$ cat src/rtl/uart_rx.sv
// -----------------------------------------------------------------------------
// uart_rx : 8N1 UART receiver
//
// Converts the asynchronous serial line into bytes. The line is first passed
// through a flip-flop synchroniser; the framing FSM samples the synchronised
// bit (rxs) at the middle of every bit period. A byte is published on `data`
// only when its stop bit reads high. A low stop bit raises `framing_error`
// instead. The FSM then waits in BREAK until the line returns high, so a line
// held low can never produce repeated frames.
//
// Handshake: data_ready is a one-cycle strobe with no backpressure. data is
// valid in the strobe cycle and holds its value until the next good frame.
//
// Parameters
//   CLKS_PER_BIT  clock100 cycles per bit (legal 4..65535)
//   SYNC_STAGES   synchroniser depth (>= 2)
//
// Ports
//   clock100       in   system clock, all logic on the rising edge
//   reset_n        in   asynchronous active-low reset
//   rx             in   serial line, idle high, asynchronous to clock100
//   data[7:0]      out  last correctly framed byte
//   data_ready     out  one-cycle pulse when data is updated
//   framing_error  out  one-cycle pulse when the stop bit is sampled low
//   busy           out  high from start-bit detection until back in IDLE
// -----------------------------------------------------------------------------
module uart_rx #(
    parameter int CLKS_PER_BIT = 868,
    parameter int SYNC_STAGES  = 2
) (
    input  logic       clock100,
    input  logic       reset_n,
    input  logic       rx,
    output logic [7:0] data,
    output logic       data_ready,
    output logic       framing_error,
    output logic       busy
);

    localparam int CW = $clog2(CLKS_PER_BIT);
    localparam logic [CW-1:0] CNT_FULL = CW'(CLKS_PER_BIT - 1);
    localparam logic [CW-1:0] CNT_HALF = CW'(CLKS_PER_BIT / 2 - 1);

    typedef enum logic [2:0] {
        S_IDLE  = 3'd0,
        S_START = 3'd1,
        S_DATA  = 3'd2,
        S_STOP  = 3'd3,
        S_BREAK = 3'd4
    } state_e;

    state_e                 state_q, state_d;
    logic [SYNC_STAGES-1:0] sync_q, sync_d;
    logic [CW-1:0]          clk_cnt_q, clk_cnt_d;
    logic [2:0]             bit_idx_q, bit_idx_d;
    logic [7:0]             shift_q, shift_d;
    logic [7:0]             data_q, data_d;
    logic                   data_ready_q, data_ready_d;
    logic                   framing_error_q, framing_error_d;
    logic                   rxs;

    // Synchroniser: bit 0 captures the raw line, the top bit feeds the FSM.
    assign rxs    = sync_q[SYNC_STAGES-1];
    assign sync_d = {sync_q[SYNC_STAGES-2:0], rx};

    always_ff @(posedge clock100 or negedge reset_n) begin
        if (!reset_n) begin
            state_q         <= S_IDLE;
            sync_q          <= '1;
            clk_cnt_q       <= '0;
            bit_idx_q       <= '0;
            shift_q         <= '0;
            data_q          <= '0;
            data_ready_q    <= 1'b0;
            framing_error_q <= 1'b0;
        end else begin
            state_q         <= state_d;
            sync_q          <= sync_d;
            clk_cnt_q       <= clk_cnt_d;
            bit_idx_q       <= bit_idx_d;
            shift_q         <= shift_d;
            data_q          <= data_d;
            data_ready_q    <= data_ready_d;
            framing_error_q <= framing_error_d;
        end
    end

    always_comb begin
        state_d         = state_q;
        clk_cnt_d       = clk_cnt_q + CW'(1);
        bit_idx_d       = bit_idx_q;
        shift_d         = shift_q;
        data_d          = data_q;
        data_ready_d    = 1'b0;
        framing_error_d = 1'b0;

        unique case (state_q)
            S_IDLE: begin
                clk_cnt_d = '0;
                if (!rxs) begin
                    state_d = S_START;
                end
            end

            // Wait half a bit so every later sample lands mid-bit; a start
            // bit that is gone by then was a glitch.
            S_START: begin
                if (clk_cnt_q == CNT_HALF) begin
                    clk_cnt_d = '0;
                    bit_idx_d = '0;
                    state_d   = rxs ? S_IDLE : S_DATA;
                end
            end

            S_DATA: begin
                if (clk_cnt_q == CNT_FULL) begin
                    clk_cnt_d          = '0;
                    shift_d[bit_idx_q] = rxs;
                    if (bit_idx_q == 3'd7) begin
                        state_d = S_STOP;
                    end else begin
                        bit_idx_d = bit_idx_q + 3'd1;
                    end
                end
            end

            // Leaving at mid-stop-bit lets a following start edge be seen
            // anywhere in the second half of the stop bit.
            S_STOP: begin
                if (clk_cnt_q == CNT_FULL) begin
                    clk_cnt_d = '0;
                    if (rxs) begin
                        data_d       = shift_q;
                        data_ready_d = 1'b1;
                        state_d      = S_IDLE;
                    end else begin
                        framing_error_d = 1'b1;
                        state_d         = S_BREAK;
                    end
                end
            end

            S_BREAK: begin
                clk_cnt_d = '0;
                if (rxs) begin
                    state_d = S_IDLE;
                end
            end

            default: begin
                clk_cnt_d = '0;
                state_d   = S_IDLE;
            end
        endcase
    end

    assign data          = data_q;
    assign data_ready    = data_ready_q;
    assign framing_error = framing_error_q;
    assign busy          = (state_q != S_IDLE);

endmodule
$ cat config.mk
export PLATFORM = ihp-sg13g2
export DESIGN_NAME = uart_rx
export DESIGN_NICKNAME = d
export VERILOG_FILES = /design/src/rtl/uart_rx.sv
export SDC_FILE = /design/constraint.sdc
export NUM_CORES = 1
export LEC_CHECK = 0
export ABC_AREA = 1
export BUFFER_PORTS_ARGS = -buffer_cell sg13g2_buf_2
export CAP_MARGIN = 20
export CORE_MARGIN = 20
export CORE_UTILIZATION = 63
export CTS_CLUSTER_SIZE = 7
export DETAILED_ROUTE_END_ITERATION = 8
export PLACE_DENSITY_LB_ADDON = 0.08
export SLEW_MARGIN = 20
export SYNTH_ARGS = -nofsm -noshare
export SYNTH_HDL_FRONTEND = slang
export SYNTH_SLANG_ARGS = --single-unit
$ cat constraint.sdc
create_clock -name clock100 -period 2.95 [get_ports clock100]
set_clock_uncertainty 0.1 [all_clocks]
set_input_delay 0.295 -clock clock100 [delete_from_list [all_inputs] [get_ports clock100]]
set_output_delay 0.295 -clock clock100 [all_outputs]
set_load 0.02 [all_outputs]
==> results of run 1 <==
-- metal layers --
layer | track usage | share of wire | vias up
Metal1 | - | - | 718
Metal2 | 0.149 | 0.52 | 590
Metal3 | 0.0950 | 0.45 | 20
Metal4 | 0 | 0.023 | 0
Metal5 | 0 | 0 | -
-- synthesized netlist by cell type --
cell,n,share of area
nand2_1,50,0.12
dfrbpq_1,36,0.56
nor2_1,22,0.051
inv_1,18,0.031
nand3_1,13,0.038
nor3_1,12,0.035
mux2_1,7,0.041
a21oi_1,6,0.017
nand2b_1,4,0.012
nand4_1,4,0.014
nor2_2,4,0.014
inv_2,3,0.0070
nand2_2,3,0.010
nor2b_1,3,0.0087
nor3_2,2,0.010
o21ai_1,2,0.0058
a21o_1,1,0.0041
and2_1,1,0.0029
buf_2,1,0.0029
nor4_1,1,0.0035
nor4_2,1,0.0070
xnor2_1,1,0.0046
-- cell type report --
class | instances | area (sq um) | share of cell area
Timing Repair Buffer | 20 | 169 | 0.0491
Sequential cell | 36 | 1760 | 0.513
Multi-Input combinational cell | 137 | 1230 | 0.359
Inverter | 21 | 120 | 0.0348
Clock buffer | 9 | 131 | 0.0380
Clock inverter | 4 | 21.8 | 0.00633
-- path summary, 6_finish.rpt --
kind                             from      endpoint  slack [ps]  depth (start not counted)
min                                rx     sync_q[0]          90                          2
min in group asynchronous     reset_n  bit_idx_q[0]         170                          1
max reg2reg                state_q[1]       data[4]        1520                          7
max                        state_q[1]       data[4]        1520                          7
min reg2reg                 sync_q[0]     sync_q[1]          90                          0
max in group asynchronous     reset_n       data[4]        2090                          3
-- state kept, by name, summed over array words and instances, names as in the netlist --
signal / count
sync_q: 2
framing_error: 1
clk_cnt_q: 10
shift_q: 8
data_ready: 1
state_q: 3
bit_idx_q: 3
data: 8
-- kinds of logic (layout without fill, tap and decap cells) --
| family | after synthesis | in the layout | share of synthesized area |
|---|---|---|---|
| XOR/XNOR | 1 | 1 | 0.00464 |
| buffers and inverters | 22 | 54 | 0.0412 |
| AND/OR/NAND/NOR | 120 | 120 | 0.322 |
| multiplexers | 7 | 7 | 0.0406 |
| flip-flops | 36 | 36 | 0.564 |
| AO/OA/AOI/OAI | 9 | 9 | 0.0273 |
-- report_power, final --
group,switching (uW),internal [uW]
Sequential,24.8,707
Clock,111,116
Combinational,118,54.3
Total,253,877
-- placed cells by master, fill, tap and decap left out, drive strengths merged --
cell | synthesis | routed
nand2 | 53 | 53
dfrbpq | 36 | 36
buf | 1 | 29
nor2 | 26 | 26
inv | 21 | 25
nor3 | 14 | 14
nand3 | 13 | 13
mux2 | 7 | 7
a21oi | 6 | 6
nand2b | 4 | 4
nand4 | 4 | 4
nor2b | 3 | 3
o21ai | 2 | 2
nor4 | 2 | 2
and2 | 1 | 1
a21o | 1 | 1
xnor2 | 1 | 1
-- critical path: cells and delay by family, from the launching register on --
family	cells	cell delay, ps
AND/OR/NAND/NOR	4	540
buffers and inverters	2	280
flip-flops	1	230
multiplexers	1	160
-- per-stage QoR --
| stage | setup WS, ps | area (sq um) | instances | utilization |
|---|---|---|---|---|
| floorplan | 1850 | 3130 | 195 | - |
| global placement | 1650 | 3290 | 214 | 0.730 |
| detailed placement | 1580 | 3290 | 214 | 0.730 |
| CTS | 1560 | 3440 | 227 | 0.763 |
| global route | 1410 | 3440 | 227 | 0.763 |
| finish | 1520 | 3440 | 227 | 0.763 |
==> impl_metrics.csv, run 1 <==
group,metric,value,unit
status,status,"complete, no violations",
cts,clk_latency,220,ps
critical_path,slowest_stage,"dfrbpq_1",
logic_synthesis,synth_cell_types,22,
cts,numCtsBuffers,9,
logic_synthesis,syn_inst,195,
floorplanning,io_pins,14,
detailed_routing,wl,4760,microns
logic_synthesis,syn_area_per_cell,16.0,sq um
global_routing,grt_max_degree,9,
logic_synthesis,yosysSeqAreaShare,0.564,
cts,cts_max_path_buffers,2,
global_routing,grt_antenna_before_repair,0,
cts,path_clk_slew,40,ps
floorplanning,die_h,110,microns
floorplanning,die_area,12200,sq um
sta,layout_min_cycle_time,1430,ps
critical_path,required,2950,ps
critical_path,crit_arrival,1430,ps
detailed_routing,antenna_left,0,
critical_path,cp_max_fo,7,
flow_run,drv_cap,0,
worst_hold_path,min_path_type,"in2reg",
detailed_routing,dr.pass1.iters,4,
cells_and_area,diodes,0,
detailed_routing,dr_wl_metal4,108,microns
sta,final.setup.tns,0,ps
critical_path,path_cells,"inv_1 > nor2_1 > nand2_1 > nor2_1 > nand3_1 > buf_1 > mux2_1",
cts,cts_resized,0,
sta,period_share,0.484,
sta,drv_fanout,0,
detailed_routing,dr_wl_metal3,2150,microns
placed_design,place_hpwl,3580,microns
floorplanning,tap_cells,0,
placed_design,io_buffers,13,
cells_and_area,fill_cells,200,
power,p_per_area,329,nW/um^2
detailed_routing,drt-metal2-wl,2490,microns
detailed_routing,num_vias,1328,
global_routing,track_usage,0.0594,
sta,slew-limit-headroom,0.880,
power,power.leakage,0.0823,uW
logic_synthesis,syn_area,3130,sq um
detailed_routing,drcViolationCount,0,
detailed_routing,via_per_inst,5.85,
cells_and_area,layout.nets,228,
placed_design,place.gp.congestion,0.473,
sta,hold_slack,87.5,ps
detailed_routing,wl_per_cell,21.0,microns
floorplanning,fp.coreArea,4500,sq um
critical_path,path_class,"reg2reg",
sta,rsz0062_at_grt,"no",
logic_synthesis,synth_warnings,1,
floorplanning,start_util,0.694,
floorplanning,num_rows,17,
logic_synthesis,syn_nets,198,
sta,hold_violations,0,
critical_path,end_kind,"flop",
critical_path,crit_path_start_kind,"flop",
cts,cts-root-buf,"buf_4",
global_routing,grt_pass1_vias,1401,
cts,post-cts-setup-buffers,0,
sta,setup_viol,0,
cts,cts_tree,"done",
cts,cts_max_level,3,
critical_path,slowest_delay,230,ps
sta,maxSlewViolCount,0,
power,p_total,1130,uW
critical_path,crit_path_frequent_cell,"nor2_1",
power,vdd_drop_max,5810,uV
global_routing,grt_overflow_total,0,
sta,tightest_slew,300,ps
global_routing,grt_pass1_wl,8030,microns
cts,cts.sinks,36,
cells_and_area,syn2layout_area_growth,9.98,%
sta,fmax,700,MHz
cts,hold_buffers,0,
floorplanning,fp.dieW,110,microns
detailed_routing,drt_iter0_markers,84,
logic_synthesis,synth-seq-cells,36,
cells_and_area,layout-drive-gt1-share,0.154,
Note: power is estimated with default switching activity, not from simulation.
==> run 2: changes to the inputs <==
Settings changed: CORE_UTILIZATION 63 to 58.
Clock period 2.95 ns to 1.44 ns, I/O delays scaled along.
==> run 2 against run 1 <==
Sequential share of layout area down 0.59 points. Hold slack worse by 28 ps. Global-route usage down 0.16 points. Combinational power up 100%. Register-to-register slack worse by 1400 ps. Worst setup slack worse by 1400 ps. Count of clock-buffer cells in the layout unchanged. Maximum frequency up 11%. Largest power group unchanged.
==> impl_metrics.csv, run 2 (same netlist as run 1, synthesis figures left out) <==
group,metric,value,unit
detailed_routing,via_per_inst,5.73,
sta,slew-limit-headroom,0.889,
critical_path,reg2reg_depth,8,
status,status,"complete, no violations",
cts,cts_max_level,3,
floorplanning,die_h,113,microns
sta,hold_violations,0,
placed_design,place.gp.congestion,0.474,
sta,rsz0062_at_grt,"no",
detailed_routing,dr.pass1.iters,4,
critical_path,cp_max_fo,7,
cts,path_clk_slew,40,ps
cells_and_area,mostFrequentLayoutCells,"nand2_1, dfrbpq_1, inv_1, nor2_1, buf_2",
detailed_routing,wl_per_cell,19.8,microns
sta,tightest_slew,279,ps
placed_design,dp_cells,217,
detailed_routing,dr_wl_metal4,113,microns
cells_and_area,largest_reg_flops,10,
power,p_per_area,660,nW/um^2
cts,cts-root-buf,"buf_4",
floorplanning,die_area,12900,sq um
detailed_routing,drt_iter0_markers,59,
detailed_routing,antenna_left,0,
detailed_routing,drcViolationCount,0,
cells_and_area,final_core_util,0.701,
cells_and_area,registers.top_by_ff_count,"clk_cnt_q",
sta,setup_viol,0,
global_routing,grt_pass1_vias,1377,
detailed_routing,wl,4580,microns
detailed_routing,num_vias,1323,
detailed_routing,dr_wl_metal3,2190,microns
placed_design,postPlaceCellArea,3310,sq um
worst_hold_path,min_path_type,"in2async",
critical_path,crit_path_start_kind,"flop",
floorplanning,tap_cells,0,
cells_and_area,layout-drive-gt1-share,0.156,
floorplanning,start_util,0.630,
cells_and_area,diodes,0,
sta,final.setup.tns,0,ps
cts,cts_tree,"done",
global_routing,grt_antenna_before_repair,0,
placed_design,io_buffers,13,
cts,post-cts-setup-buffers,0,
sta,layout_min_cycle_time,1290,ps
cells_and_area,final_common_cell,"nand2_1",
critical_path,required,1440,ps
cells_and_area,layout.nets,232,
detailed_routing,drt-metal2-wl,2280,microns
critical_path,crit_arrival,1290,ps
floorplanning,num_rows,18,
cells_and_area,syn2layout_area_growth,11.3,%
power,power.leakage,0.108,uW
floorplanning,fp.dieW,113,microns
cts,numCtsBuffers,9,
sta,maxSlewViolCount,0,
power,vdd_drop_max,6650,uV
sta,period_share,0.896,
flow_run,drv_cap,0,
floorplanning,io_pins,14,
sta,drv_fanout,0,
global_routing,track_usage,0.0578,
sta,fmax,775,MHz
cts,clk_latency,220,ps
global_routing,grt_max_degree,9,
floorplanning,fp.coreArea,4960,sq um
critical_path,path_class,"reg2reg",
cells_and_area,fin_cells,231,
critical_path,end_kind,"flop",
cts,cts_max_path_buffers,2,
placed_design,place_hpwl,3570,microns
cts,cts.sinks,36,
global_routing,grt_pass1_wl,7990,microns
global_routing,grt_overflow_total,0,
cells_and_area,stdcell_area,3480,sq um
-- run 2: cell types whose count changed in the layout (fill, tap and decap cells not counted) --
cell           before  now
dlygate4sd3_1       0    1
buf_2              13   14
buf_1               7    9
-- run 2: through the flow --
stage / worst slack [ps] / hold WS (ps) / total power, uW
CTS: 119 / 53.4 / 2320
floorplan: 343 / 83.6 / 1750
finish: 149 / 59.3 / 2300
global placement: 194 / 92.1 / 1840
global route: 35.3 / 44.4 / 2420
detailed placement: 146 / 91.3 / 1850
-- run 2: area by class of cell --
class,count,area [sq um]
Sequential cell,36,1760
Fill cell,243,1490
Timing Repair Buffer,24,209
Clock buffer,9,131
Clock inverter,4,21.8
Inverter,21,120
Multi-Input combinational cell,137,1230
-- run 2: path summary, 6_finish.rpt --
| check | start | to | slack (ps) |
|---|---|---|---|
| max | state_q[2] | shift_q[2] | 150 |
| min | reset_n | state_q[1] | 60 |
| max reg2reg | state_q[2] | shift_q[2] | 150 |
| min reg2reg | sync_q[0] | sync_q[1] | 100 |
| max in group asynchronous | reset_n | shift_q[6] | 810 |
| min in group clock100 | sync_q[0] | sync_q[1] | 100 |
-- run 2: per-layer routing --
metal   share of wire  GRT usage
Metal5              0          0
Metal4          0.025          0
Metal3           0.48     0.0982
Metal2           0.50      0.138
-- run 2: what timing repair did --
action	CTS	global route
endpoints found under the hold margin	1	0
setup endpoints to repair	0	6
gates resized for setup	0	1
hold buffers	1	0
-- run 2: worst max-delay path, stage by stage (launching register included) --
cell and delay (ps):
dfrbpq_1 250, nor2_2 110, nand2_1 110, inv_2 60
nand3_1 210, nor2_2 170, nand2_1 80, nand2_1 50
nand2_1 50
-- run 2: power by group --
part           internal, uW  switching (uW)
sequential             1450            47.8
clock                   237             219
combinational           113             231
total                  1800             498
